`src/rtl/pc_stack_pkg.sv`:
```
// Shared op encoding and strobe decode for the PC / return-stack unit.
// Controller and counter both use pc_decode so priority stays consistent.
package pc_stack_pkg;

  typedef enum logic [2:0] {
    OP_HOLD,
    OP_INC,
    OP_SKIP,
    OP_LOAD,
    OP_CALL,
    OP_RET,
    OP_ILLEGAL
  } op_t;

  function automatic op_t pc_decode(
    input logic load,
    input logic call,
    input logic ret,
    input logic skip,
    input logic enab
  );
    op_t op;
    if (load)
      op = OP_LOAD;
    else if (call && ret)
      op = OP_ILLEGAL;
    else if (call)
      op = OP_CALL;
    else if (ret)
      op = OP_RET;
    else if (skip)
      op = OP_SKIP;
    else if (enab)
      op = OP_INC;
    else
      op = OP_HOLD;
    return op;
  endfunction

endpackage

```
`src/rtl/pc_stack_counter_if.sv`:
```
// Controller <-> PC/RAS bundle: strobes in, PC and stack status out.
// master = controller side, slave = counter side.
interface pc_stack_counter_if #(
  parameter int WIDTH = 5,
  parameter int DEPTH = 4
);

  logic [WIDTH-1:0]           cnt_in;
  logic                       load;
  logic                       call;
  logic                       ret;
  logic                       skip;
  logic                       enab;
  logic                       clr_err;
  logic [WIDTH-1:0]           cnt_out;
  logic                       wrap;
  logic [$clog2(DEPTH+1)-1:0] ras_count;
  logic                       ras_empty;
  logic                       ras_full;
  logic                       ras_ovf;
  logic                       ras_unf;

  modport master (
    output cnt_in, load, call, ret, skip, enab, clr_err,
    input  cnt_out, wrap, ras_count, ras_empty, ras_full,
    input  ras_ovf, ras_unf
  );

  modport slave (
    input  cnt_in, load, call, ret, skip, enab, clr_err,
    output cnt_out, wrap, ras_count, ras_empty, ras_full,
    output ras_ovf, ras_unf
  );

endinterface

```
`src/rtl/ras_lifo.sv`:
```
// Circular return-address stack; a push when full overwrites the oldest.
// Overflow/underflow are reported as single-cycle event pulses.
module ras_lifo #(
  parameter int DEPTH = 4,
  parameter int WIDTH = 5
) (
  input  logic                       clk,
  input  logic                       rst,
  input  logic                       push,
  input  logic                       pop,
  input  logic [WIDTH-1:0]           push_data,
  output logic [WIDTH-1:0]           top_data,
  output logic [$clog2(DEPTH+1)-1:0] count,
  output logic                       full,
  output logic                       empty,
  output logic                       ovf,
  output logic                       unf
);

  localparam int PW = $clog2(DEPTH);
  localparam int CW = $clog2(DEPTH + 1);

  logic [WIDTH-1:0] mem [DEPTH];
  logic [PW-1:0]    ptr;
  logic [PW-1:0]    top_idx;
  logic             do_pop;

  assign full     = count == CW'(DEPTH);
  assign empty    = count == '0;
  assign do_pop   = pop && !empty;
  assign ovf      = push && full;
  assign unf      = pop && empty;
  assign top_idx  = ptr - 1'b1;
  assign top_data = mem[top_idx];

  // ptr marks the next free slot; when full it lands on the oldest entry
  always_ff @(posedge clk) begin
    if (push)
      mem[ptr] <= push_data;
  end

  always_ff @(posedge clk or negedge rst) begin
    if (!rst) begin
      ptr   <= '0;
      count <= '0;
    end else if (push) begin
      ptr <= ptr + 1'b1;
      if (!full)
        count <= count + 1'b1;
    end else if (do_pop) begin
      ptr   <= top_idx;
      count <= count - 1'b1;
    end
  end

endmodule

```
`src/rtl/pc_stack_counter.sv`:
```
// Program counter with load/inc/skip and call/return via ras_lifo.
// Owns PC, wrap pulse and the sticky stack error flags.
module pc_stack_counter
  import pc_stack_pkg::*;
#(
  parameter int               WIDTH     = 5,
  parameter int               DEPTH     = 4,
  parameter logic [WIDTH-1:0] RESET_VAL = '0
) (
  input logic               clk,
  input logic               rst,
  pc_stack_counter_if.slave bus
);

  op_t              op;
  logic [WIDTH-1:0] pc;
  logic [WIDTH-1:0] pc_inc;
  logic [WIDTH-1:0] pc_skip;
  logic [WIDTH-1:0] top_data;
  logic             stk_empty;
  logic             stk_full;
  logic             ovf_ev;
  logic             unf_ev;
  logic             wrap_q;
  logic             ovf_q;
  logic             unf_q;

  assign op      = pc_decode(bus.load, bus.call, bus.ret,
                             bus.skip, bus.enab);
  assign pc_inc  = pc + WIDTH'(1);
  assign pc_skip = pc + WIDTH'(2);

  ras_lifo #(
    .DEPTH (DEPTH),
    .WIDTH (WIDTH)
  ) u_ras (
    .clk       (clk),
    .rst       (rst),
    .push      (op == OP_CALL),
    .pop       (op == OP_RET),
    .push_data (pc_inc),
    .top_data  (top_data),
    .count     (bus.ras_count),
    .full      (stk_full),
    .empty     (stk_empty),
    .ovf       (ovf_ev),
    .unf       (unf_ev)
  );

  always_ff @(posedge clk or negedge rst) begin
    if (!rst) begin
      pc     <= RESET_VAL;
      wrap_q <= 1'b0;
      ovf_q  <= 1'b0;
      unf_q  <= 1'b0;
    end else begin
      wrap_q <= 1'b0;
      unique case (op)
        OP_INC: begin
          pc     <= pc_inc;
          wrap_q <= pc_inc < pc;
        end
        OP_SKIP: begin
          pc     <= pc_skip;
          wrap_q <= pc_skip < pc;
        end
        OP_LOAD, OP_CALL: pc <= bus.cnt_in;
        OP_RET: begin
          if (!stk_empty)
            pc <= top_data;
        end
        default: pc <= pc;
      endcase
      // a new error event wins over a same-cycle clear
      ovf_q <= ovf_ev || (ovf_q && !bus.clr_err);
      unf_q <= unf_ev || (op == OP_ILLEGAL) ||
               (unf_q && !bus.clr_err);
    end
  end

  assign bus.cnt_out   = pc;
  assign bus.wrap      = wrap_q;
  assign bus.ras_empty = stk_empty;
  assign bus.ras_full  = stk_full;
  assign bus.ras_ovf   = ovf_q;
  assign bus.ras_unf   = unf_q;

endmodule

```
`src/flat_wrapper.sv`:
```
// flat-port wrapper written by rule: the top's interface ports become plain ports
module pc_stack_counter_flat import pc_stack_pkg::*;
#(
  parameter int               WIDTH     = 5,
  parameter int               DEPTH     = 4,
  parameter logic [WIDTH-1:0] RESET_VAL = '0
)
  (clk, rst, bus_cnt_in, bus_load, bus_call, bus_ret, bus_skip, bus_enab, bus_clr_err, bus_cnt_out, bus_wrap, bus_ras_count, bus_ras_empty, bus_ras_full, bus_ras_ovf, bus_ras_unf);
  pc_stack_counter_if #(.WIDTH(WIDTH), .DEPTH(DEPTH)) bus_i ();
  input logic clk;
  input logic rst;
  input wire logic [$bits(bus_i.cnt_in)-1:0] bus_cnt_in;
  input wire logic [$bits(bus_i.load)-1:0] bus_load;
  input wire logic [$bits(bus_i.call)-1:0] bus_call;
  input wire logic [$bits(bus_i.ret)-1:0] bus_ret;
  input wire logic [$bits(bus_i.skip)-1:0] bus_skip;
  input wire logic [$bits(bus_i.enab)-1:0] bus_enab;
  input wire logic [$bits(bus_i.clr_err)-1:0] bus_clr_err;
  output wire logic [$bits(bus_i.cnt_out)-1:0] bus_cnt_out;
  output wire logic [$bits(bus_i.wrap)-1:0] bus_wrap;
  output wire logic [$bits(bus_i.ras_count)-1:0] bus_ras_count;
  output wire logic [$bits(bus_i.ras_empty)-1:0] bus_ras_empty;
  output wire logic [$bits(bus_i.ras_full)-1:0] bus_ras_full;
  output wire logic [$bits(bus_i.ras_ovf)-1:0] bus_ras_ovf;
  output wire logic [$bits(bus_i.ras_unf)-1:0] bus_ras_unf;
  assign bus_i.cnt_in = bus_cnt_in;
  assign bus_i.load = bus_load;
  assign bus_i.call = bus_call;
  assign bus_i.ret = bus_ret;
  assign bus_i.skip = bus_skip;
  assign bus_i.enab = bus_enab;
  assign bus_i.clr_err = bus_clr_err;
  assign bus_cnt_out = bus_i.cnt_out;
  assign bus_wrap = bus_i.wrap;
  assign bus_ras_count = bus_i.ras_count;
  assign bus_ras_empty = bus_i.ras_empty;
  assign bus_ras_full = bus_i.ras_full;
  assign bus_ras_ovf = bus_i.ras_ovf;
  assign bus_ras_unf = bus_i.ras_unf;
  pc_stack_counter #(.WIDTH(WIDTH), .DEPTH(DEPTH), .RESET_VAL(RESET_VAL)) u_core (.clk(clk), .rst(rst), .bus(bus_i));
endmodule
```
`config.mk`:
```
export PLATFORM = asap7
export DESIGN_NAME = pc_stack_counter_flat
export DESIGN_NICKNAME = d
export VERILOG_FILES = /design/src/rtl/pc_stack_pkg.sv /design/src/rtl/pc_stack_counter_if.sv /design/src/rtl/ras_lifo.sv /design/src/rtl/pc_stack_counter.sv /design/src/flat_wrapper.sv
export SDC_FILE = /design/constraint.sdc
export NUM_CORES = 1
export LEC_CHECK = 0
export BUFFER_PORTS_ARGS = -buffer_cell BUFx2_ASAP7_75t_R
export CORE_MARGIN = 1.2
export CORE_UTILIZATION = 58
export CORNER = TC
export CTS_CLUSTER_DIAMETER = 5
export DETAILED_ROUTE_END_ITERATION = 10
export PLACE_DENSITY = 0.92
export SETUP_SLACK_MARGIN = 30.0
export SLEW_MARGIN = 20
export SYNTH_ARGS = -nofsm -noshare
export SYNTH_HDL_FRONTEND = slang
export SYNTH_SLANG_ARGS = --single-unit
```
`constraint.sdc`:
```
# times in ps, capacitances in fF
create_clock -name clk -period 290 [get_ports clk]
set_clock_uncertainty 20 [all_clocks]
set_input_delay 43.5 -clock clk [delete_from_list [all_inputs] [get_ports clk]]
set_output_delay 43.5 -clock clk [all_outputs]
set_load 5 [all_outputs]
```
Word-level counts from Yosys, hierarchy flattened
Memory sizes are Yosys's and may differ from the RTL's.
Cells that the tools add are included.
{ "word_totals": {"reg_bits": 13, "ram_bits": 20, "in_bits": 13, "out_inout_bits": 13, "word_cells": 57, "memories": 1} }
{ "memory_table": {"columns": ["name", "words", "word_bits", "rd", "rd_ports_with_merged_regs", "wr", "line_no", "source"], "rows": [
  ["u_core.u_ras.mem", 4, 5, 1, 0, 1, "ras_lifo.sv:23", "logic [WIDTH-1:0] mem [DEPTH];"]
]} }
{ "op_classes": {"addsub": 6, "n_lt_le_gt_ge": 2, "eq_ne": 9, "n_mux": 16, "n_reduce_logical": 17} }
{ "op_table": {"columns": ["operator", "count"], "rows": [
  ["3-bit two-way mux", 8],
  ["5-bit one-hot mux with 4 select lines", 1],
  ["3-bit equality test (second input constant)", 4],
  ["5-bit less-than comparator", 2],
  ["3-bit by 2-bit equality test with 1-bit output (second input constant)", 2],
  ["1-bit logical AND", 6],
  ["5-bit by 1-bit adder with 5-bit output (second input constant)", 1],
  ["5-bit by 2-bit adder with 5-bit output (second input constant)", 1],
  ["5-bit two-way mux", 1],
  ["2-bit two-way mux", 2],
  ["2-bit != test (second input constant)", 2],
  ["2-bit AND reduction", 2],
  ["4-bit nonzero test", 1],
  ["3-bit by 1-bit adder with 3-bit output (second input constant)", 1],
  ["3-bit by 1-bit equality test with 1-bit output (second input constant)", 1],
  ["3-bit zero test", 1],
  ["1-bit logical OR", 3],
  ["1-bit two-way mux", 3],
  ["3-bit by 1-bit subtractor with 3-bit output (second input constant)", 1],
  ["2-bit by 1-bit adder with 2-bit output (second input constant)", 1],
  ["1-bit zero test", 2],
  ["1-bit one-hot mux with 2 select lines", 1],
  ["2-bit nonzero test", 1],
  ["2-bit OR reduction", 1],
  ["2-bit by 1-bit subtractor with 2-bit output (second input constant)", 1]
]} }

Depth between registers and ports, before layout
Gate-level depths: netlist (run 1).
{ "depth": {"ltp_word": 10, "mapped_depth": 8, "ltp_nobuf": 6} }

Cells and area by module
Synthesis (run 1) repeated with hierarchy kept, for this count alone.
{ "unflattened": {"cells_unflattened": 234, "area_unflattened_um2": 29.947} }
{ "modules_own_cells": {"columns": ["module", "n_inst", "cells_each", "area_per_inst_um2", "seq_area_each_um2"], "rows": [
  ["ras_lifo", 1, 154, 19.377, 7.727],
  ["pc_stack_counter", 1, 80, 10.570, 3.033]
]} }

Worst setup path after synthesis (run 1)
OpenSTA, ideal clock, no wires.
{ "synth_path": {"path_type": "reg-to-reg", "start": "register u_core.u_ras.count[2]", "end": "register u_core.u_ras.count[2]", "setup_time_ps": 26.7, "t_arrival_ps": 226.1, "required_time_ps": 243.3, "slack_ps": 17.1, "path_stages_with_launch": 6, "n_path_buf": 0, "period_less_slack_ps": 272.9, "path_cell_list": "DFFASRHQNx1 INVx2 AND3x1 AND4x1 OR3x1 XNOR2x1"} }
{ "synth_via": {"word_cells_on_any_way": 12, "classes_between": "2 x add/sub; 2 x eq/ne; 3 x mux; 5 x reduce/logical"} }
{ "synth_rtl": {"columns": ["item", "line_no", "source"], "rows": [
  ["from (decl)", "ras_lifo.sv:13", "output logic [$clog2(DEPTH+1)-1:0] count,"],
  ["from (signal assigned)", "ras_lifo.sv:49", "count <= count + 1'b1;"],
  ["from (signal assigned)", "ras_lifo.sv:52", "count <= count - 1'b1;"],
  ["3-bit equality test", "ras_lifo.sv:28", "assign full = count == CW'(DEPTH);"],
  ["named net bus_ras_full", "flat_wrapper.sv:23", "output wire logic [$bits(bus_i.ras_full)-1:0] bus_ras_full;"],
  ["2-bit != test (no line)", null, null],
  ["2-bit AND reduction (no line)", null, null]
]} }
The timed path passes the listed nets, and every way through them passes these cells. The select of a mux whose other input is x is not followed.
A chain may end at the register's enable or synchronous reset.

Worst setup path in the final report (run 1)
{ "layout_path": {"start": "register u_core.u_ras.count[0]", "end": "output port bus_ras_empty"} }
{ "layout_via": {"elab_chain_cells": 1} }
{ "layout_rtl": {"columns": ["item", "line_no", "source"], "rows": [
  ["3-bit zero test", "ras_lifo.sv:29", "assign empty = count == '0;"],
  ["to (decl)", "flat_wrapper.sv:22", "output wire logic [$bits(bus_i.ras_empty)-1:0] bus_ras_empty;"]
]} }
No other way between the ends.

==> results.tsv, run 1 <==
stage	metric	value	unit
detailed_routing	wl_m3	265	um
clocking	clock_latency	53	ps
detailed_routing	drtIter0Drc	12	
logic_synthesis	netlist_area	27.7	um^2
finish	final_cell_mix	BUFx2 (34), NAND2x1 (30), OA21x2 (28), BUFx3 (22), DFFHQNx1 (20)	
logic_synthesis	yosysSeqAreaShare	38.9	%
clocking	htreeDepth	2	
clocking	cts-root-buf	BUFx2	
global_routing	busiest_layer	M2	
logic_synthesis	avgSynthCellArea	0.133	um^2
placed_design	portBuffers	25	
worst_hold_path	worstHoldPathType	input pin to register	
worst_setup_path	worstPathCellList	AND3x2 > BUFx2	
global_routing	m3_usage	15.4	%
placed_design	dpl.hpwl	372	um
worst_setup_path	crit_fanout	4	
detailed_routing	route.m4.wl	53	um
worst_setup_path	crit_required	227	ps
detailed_routing	firstDrtPassIters	3	
die	fp.dieArea	86.6	um^2
timing	period_share	89.6	%
clocking	clkTransAtPathRegs	31	ps
detailed_routing	wl_per_cell	1.67	um
logic_synthesis	ys_warn_count	1	
job	max-cap-violations	0	
finish	antenna_cells	0	
timing	hold_violations	0	
placed_design	post-place-ws	12.9	ps
die	io_pins	26	
finish	utilization	72.0	%
power	clock_power_share	10.3	%
clocking	numClockSinks	33	
detailed_routing	routed_wl	532	um
timing	setup_viol	0	
power	power.switching	0.000266	W
power	p_comb_share	51.5	%
global_routing	grt_pass1_wl	862	um
clocking	clk_path_buf_depth	2	
finish	syn2layout_area_growth	20.5	%
die	start_util	59.8	%
power	sw_frac_of_total	36.8	%
power	power_frac_seq	38.1	%
die	coreArea	46.3	um^2
timing	maxSlewHeadroom	71.8	%
finish	final_common_cell	BUFx2	
worst_setup_path	r2r_slack	32	ps
clocking	cts_tree	done	
finish	finalNetCount	282	
die	fp.dieW	9.31	um
logic_synthesis	synth_cell_types	33	
worst_setup_path	crit_slowest_cell	DFFASRHQNx1	
finish	postLayoutCellArea	33.3	um^2
detailed_routing	wl_m2	192	um
worst_setup_path	end_kind	primary output	
worst_setup_path	worst_setup_path_start_kind	register	
global_routing	grt_max_degree	18	
global_routing	grt_pass1_vias	1889	
detailed_routing	route.detailed.drc	0	
timing	fin_ws	30.1	ps
detailed_routing	num_vias	2047	
finish	num-fill-cells	194	
timing	finalMaxSlewViolations	0	
global_routing	grt_util_m2	17.0	%
power	powerDensity	21700	nW/um^2
worst_setup_path	crit_arrival	196	ps
power	vdd_drop_max	4230	uV
finish	drive_gt1_share	46.8	%
power	internal_power	0.000456	W
global_routing	grt_use_m4	1.82	%
detailed_routing	via_per_inst	6.42	
die	die_h	9.31	um
placed_design	placed_area	30.8	um^2
clocking	cts_buffers	5	
logic_synthesis	ys_ff_latch	33	
logic_synthesis	async_reset_ff_share	39.4	%
timing	fmax	3850	MHz
worst_setup_path	crit_type	register to primary output	
timing	fin_tns_setup	0	ps
timing	min_period	260	ps
global_routing	grt_use_total	7.64	%
global_routing	overflow	0	
logic_synthesis	synthCells	208	
placed_design	gp_congestion	0.564	
detailed_routing	postRouteAntennaNets	0	
run_status	status	finished clean	
logic_synthesis	ys.flop_type	DFFHQNx1	
timing	rsz0062_at_grt	true	
die	std_cell_rows	25	
worst_setup_path	critical_path.max_stage_delay	75	ps
power	p_leak	25.4	nW
timing	worst_pin_slew	90.3	ps
through the flow:
step | instances | hold slack, ps | total power [W]
finish | 319 | 2.46 | 0.000722
global route | 319 | 0.720 | 0.000746
CTS | 312 | 0.134 | 0.000702
detailed placement | 291 | 30.0 | 0.000609
global placement | 291 | 29.6 | 0.000605
floorplan | 220 | 2.34 | 0.000563
cell type report:
cell class                 count  area, um^2  area share [%]
multi-input combinational    136        14.2            42.5
tap                           50        1.46            4.37
clock inverter                 1      0.0729           0.219
timing repair buffer          54        4.52            13.6
sequential                    33        10.8            32.3
inverter                      25        1.24            3.72
tie                           13       0.569            1.71
clock buffer                   7       0.554            1.66
registers in the layout, summed over array words and instances (netlist names):
name and cells:
u_core.bus.cnt_out 5, u_core.u_ras.count 3, u_core.bus.ras_unf 1, u_core.bus.wrap 1, u_core.u_ras.ptr 2, u_core.u_ras.mem 20, u_core.bus.ras_ovf 1
routing by layer:
layer / vias to the layer above / share of wire [%]
M7: - / 0
M6: 0 / 0
M5: 0 / 3.8
M4: 20 / 10
M3: 156 / 50
M2: 1074 / 36
M1: 797 / -
cell families (layout without fill, tap and decap cells):
family,count (synthesis),in the layout,share of synthesized area (%)
buffers and inverters,38,87,9.91
adders and majority gates,1,1,0.738
xor gates and xnor gates,10,10,5.95
AOI/OAI and AO/OA,59,59,23.0
other,1,13,0.158
and+or+nand+nor,66,66,21.3
DFF,33,33,38.9
worst paths after layout:
| check | to | from | depth (start not counted) |
|---|---|---|---|
| setup / recovery | bus_ras_empty | u_core.u_ras.count[0]$_DFFE_PN0P_ | 2 |
| hold / removal | u_core.bus.wrap$_DFF_PN0_ | bus_enab | 4 |
| setup reg to reg | u_core.bus.cnt_out[1]$_DFFE_PN0P_ | u_core.bus.cnt_out[1]$_DFFE_PN0P_ | 5 |
| hold reg to reg | u_core.bus.ras_unf$_DFF_PN0_ | u_core.bus.ras_unf$_DFF_PN0_ | 1 |
| max in group asynchronous | u_core.bus.cnt_out[3]$_DFFE_PN0P_ | rst | 4 |
| min in group asynchronous | u_core.bus.cnt_out[0]$_DFFE_PN0P_ | rst | 4 |
critical path, delay by kind of cell (launching register included):
family                 cells  cell delay (ps)
flip-flops                 1               75
AND/OR/NAND/NOR            1               39
buffers and inverters      1               30
cells in the mapped netlist, drive strengths merged (2+ instances only):
cell / number / area [um^2]
NAND2: 30 / 2.62
OA21: 28 / 2.86
INV: 25 / 1.20
DFFHQN: 20 / 5.83
BUF: 13 / 1.55
DFFASRHQN: 13 / 4.93
OR3: 13 / 1.14
AO21: 9 / 0.787
XNOR2: 8 / 1.33
OA211: 7 / 0.816
AND2: 5 / 0.437
AND3: 4 / 0.350
AOI21: 4 / 0.467
OR2: 4 / 0.350
AND4: 3 / 0.321
AO32: 3 / 0.350
NOR2: 3 / 0.262
OAI21: 3 / 0.350
OR4: 3 / 0.306
AO22: 2 / 0.277
XOR2: 2 / 0.321
power groups by stage:
stage	clock (W)	sequential, W	combinational (W)
floorplan	0	0.000275	0.000288
global placement	0	0.000282	0.000323
detailed placement	0	0.000283	0.000326
CTS	0.0000758	0.000274	0.000352
global route	0.0000788	0.000279	0.000388
finish	0.0000746	0.000275	0.000372
repair_timing:
item	in CTS	in global routing
hold endpoints to repair	16	0
hold buffers	6	0
resized for setup	3	9
setup buffers	7	7
setup endpoints to repair	7	10
pin swaps	0	9
Power figures use the tool's default switching activity.
==> inputs of run 2 (changes only) <==
--- a/config.mk
+++ b/config.mk
@@ -5,13 +5,14 @@
 export SDC_FILE = /design/constraint.sdc
 export NUM_CORES = 1
 export LEC_CHECK = 0
-export BUFFER_PORTS_ARGS = -buffer_cell BUFx2_ASAP7_75t_R
+export BUFFER_PORTS_ARGS = -buffer_cell BUFx4_ASAP7_75t_R
 export CORE_MARGIN = 1.2
 export CORE_UTILIZATION = 58
 export CORNER = TC
 export CTS_CLUSTER_DIAMETER = 5
 export DETAILED_ROUTE_END_ITERATION = 10
 export PLACE_DENSITY = 0.92
+export RECOVER_POWER = 100
 export SETUP_SLACK_MARGIN = 30.0
 export SLEW_MARGIN = 20
 export SYNTH_ARGS = -nofsm -noshare
==> run 2 against run 1 <==
Effect of this change:
- cell count is the same
- non-clock buffer count is the same
- register-to-register slack worse by 9.8 ps
- sequential power about the same
- wire length up 0.94%
- critical endpoint is now u_core.bus.cnt_out[4]$_DFFE_PN0P_
- die area unchanged
- combinational power is essentially flat
- via count rose by 0.49%
- sequential share of layout area down 0.32 points
- sequential cell count unchanged
==> results.tsv, run 2 (synthesis results as in run 1) <==
stage	metric	value	unit
finish	multi_input_area	14.1	um^2
worst_setup_path	crit_type	register to register	
detailed_routing	drtIter0Drc	37	
detailed_routing	wl_per_cell	1.68	um
power	power.switching	0.000267	W
power	p_leak	26.0	nW
finish	num-fill-cells	204	
global_routing	grt_pass1_vias	1885	
worst_setup_path	crit_fanout	3	
detailed_routing	routed_wl	537	um
worst_setup_path	crit_top_cell	OR4x1	
placed_design	dpl.hpwl	376	um
timing	rsz0062_at_grt	true	
worst_hold_path	worstHoldPathType	input pin to async pin	
detailed_routing	firstDrtPassIters	2	
clocking	numClockSinks	33	
finish	top_register	u_core.u_ras.mem	
worst_setup_path	critical_path.max_stage_delay	73	ps
finish	drive_gt1_share	44.6	%
die	fp.dieArea	86.6	um^2
die	coreArea	46.3	um^2
finish	antenna_cells	0	
detailed_routing	postRouteAntennaNets	0	
power	power_frac_seq	37.5	%
clocking	clk_path_buf_depth	2	
finish	final_common_cell	NAND2x1	
global_routing	grt_use_total	7.64	%
die	std_cell_rows	25	
power	internal_power	0.000462	W
worst_setup_path	crit_required	324	ps
timing	period_share	92.5	%
power	vdd_drop_max	4600	uV
finish	ff_latch_area	10.8	um^2
timing	fin_tns_setup	0	ps
power	power	0.000729	W
timing	setup_viol	0	
die	io_pins	26	
finish	syn2layout_area_growth	21.7	%
clocking	clkTransAtPathRegs	33	ps
run_status	status	finished clean	
finish	largest_reg_flops	20	
power	clock_power_share	11.4	%
global_routing	grt_max_degree	17	
clocking	htreeDepth	2	
power	p_comb_share	51.1	%
clocking	clock_latency	53	ps
worst_setup_path	worstPathCellList	BUFx2 > OR4x1 > XNOR2x1 > AND2x2 > OR4x1 > OA21x2	
detailed_routing	route.detailed.drc	0	
worst_setup_path	worst_setup_path_start_kind	register	
power	powerDensity	21600	nW/um^2
die	die_h	9.31	um
die	start_util	59.8	%
global_routing	overflow	0	
detailed_routing	num_vias	2057	
timing	worst_pin_slew	91.5	ps
job	max-cap-violations	0	
timing	finalMaxSlewViolations	0	
timing	min_period	268	ps
placed_design	portBuffers	25	
timing	maxSlewHeadroom	71.4	%
clocking	cts-root-buf	BUFx2	
die	fp.dieW	9.31	um
detailed_routing	via_per_inst	6.45	
power	sw_frac_of_total	36.6	%
timing	fmax	3730	MHz
worst_setup_path	end_kind	register	
clocking	cts_tree	done	
clocking	cts_buffers	5	
worst_setup_path	crit_slowest_cell	DFFASRHQNx1	
placed_design	gp_congestion	0.564	
finish	finalNetCount	282	
finish	final_cell_mix	NAND2x1 (30), OA21x2 (28), INVx1 (22), BUFx2 (22), BUFx4 (21)	
timing	hold_violations	0	
worst_setup_path	crit_arrival	302	ps
global_routing	grt_pass1_wl	857	um
run 2: cell count changes in the layout (fill, tap and decap cells not counted), sizes merged:
cell / delta
INV: +1
BUF: -1
run 2: power groups by stage:
| stage | Clock, W | Sequential [W] | Combinational, W |
|---|---|---|---|
| 2_1_floorplan | 0 | 0.000275 | 0.000288 |
| 3_3_place_gp | 0 | 0.000281 | 0.000336 |
| 3_5_place_dp | 0 | 0.000282 | 0.000339 |
| 4_1_cts | 0.0000837 | 0.000273 | 0.000372 |
| 5_1_grt | 0.0000875 | 0.000277 | 0.000388 |
| 6_report | 0.0000830 | 0.000273 | 0.000372 |
run 2: path summary, 6_finish.rpt:
check / from / to / slack, ps / cells after the start
worst max-delay path: u_core.bus.cnt_out[1]$_DFFE_PN0P_ / u_core.bus.cnt_out[4]$_DFFE_PN0P_ / 22 / 6
worst min-delay path: rst / u_core.u_ras.count[1]$_DFFE_PN0P_ / 3 / 3
worst max register to register: u_core.bus.cnt_out[1]$_DFFE_PN0P_ / u_core.bus.cnt_out[4]$_DFFE_PN0P_ / 22 / 6
worst min register to register: u_core.bus.ras_unf$_DFF_PN0_ / u_core.bus.ras_unf$_DFF_PN0_ / 35 / 1
max in group asynchronous: rst / u_core.u_ras.ptr[0]$_DFFE_PN0P_ / 225 / 3
min in group clk: bus_skip / u_core.bus.wrap$_DFF_PN0_ / 4 / 4
run 2: area by class of cell:
type	instances	area share, %
Clock buffer	6	1.69
Clock inverter	2	0.433
Inverter	25	3.46
Multi-Input combinational cell	136	42.0
Sequential cell	33	31.9
Tap cell	50	4.33
Tie cell	13	1.69
Timing Repair Buffer	54	14.5
run 2: metal layers:
layer | global-route usage (%) | up-vias | routed length [um]
M5 | 2.96 | 0 | 20
M6 | 0 | 0 | 0
M3 | 15.4 | 138 | 271
M7 | 0 | - | 0
M4 | 2.66 | 25 | 54
M1 | - | 796 | -
M2 | 16.1 | 1098 | 190
run 2: stage by stage:
stage	worst slack (ps)	hold slack [ps]	instances	instance area (um^2)	util (%)
2_1_floorplan	23.4	2.34	220	28.3	-
3_3_place_gp	15.8	28.7	291	31.6	68.3
3_5_place_dp	12.9	28.6	291	31.6	68.3
4_1_cts	25.9	0.360	315	33.7	72.8
5_1_grt	17.9	1.89	319	33.7	72.8
6_report	21.8	3.29	319	33.7	72.8
run 2: critical path: cells and delay by family (launching register included):
family / cells / cell delay (ps)
AND/OR/NAND/NOR: 3 / 101
flip-flops: 1 / 73
buffers and inverters: 1 / 30
XOR/XNOR: 1 / 26
AO/OA/AOI/OAI: 1 / 19
run 2: what timing repair did:
item | CTS | global route
setup buffers | 12 | 2
resized for setup | 2 | 10
endpoints found under the setup margin | 9 | 13
pin swaps | 2 | 7
hold buffers | 4 | 1
cloned | 0 | 1
hold endpoints to repair | 15 | 1
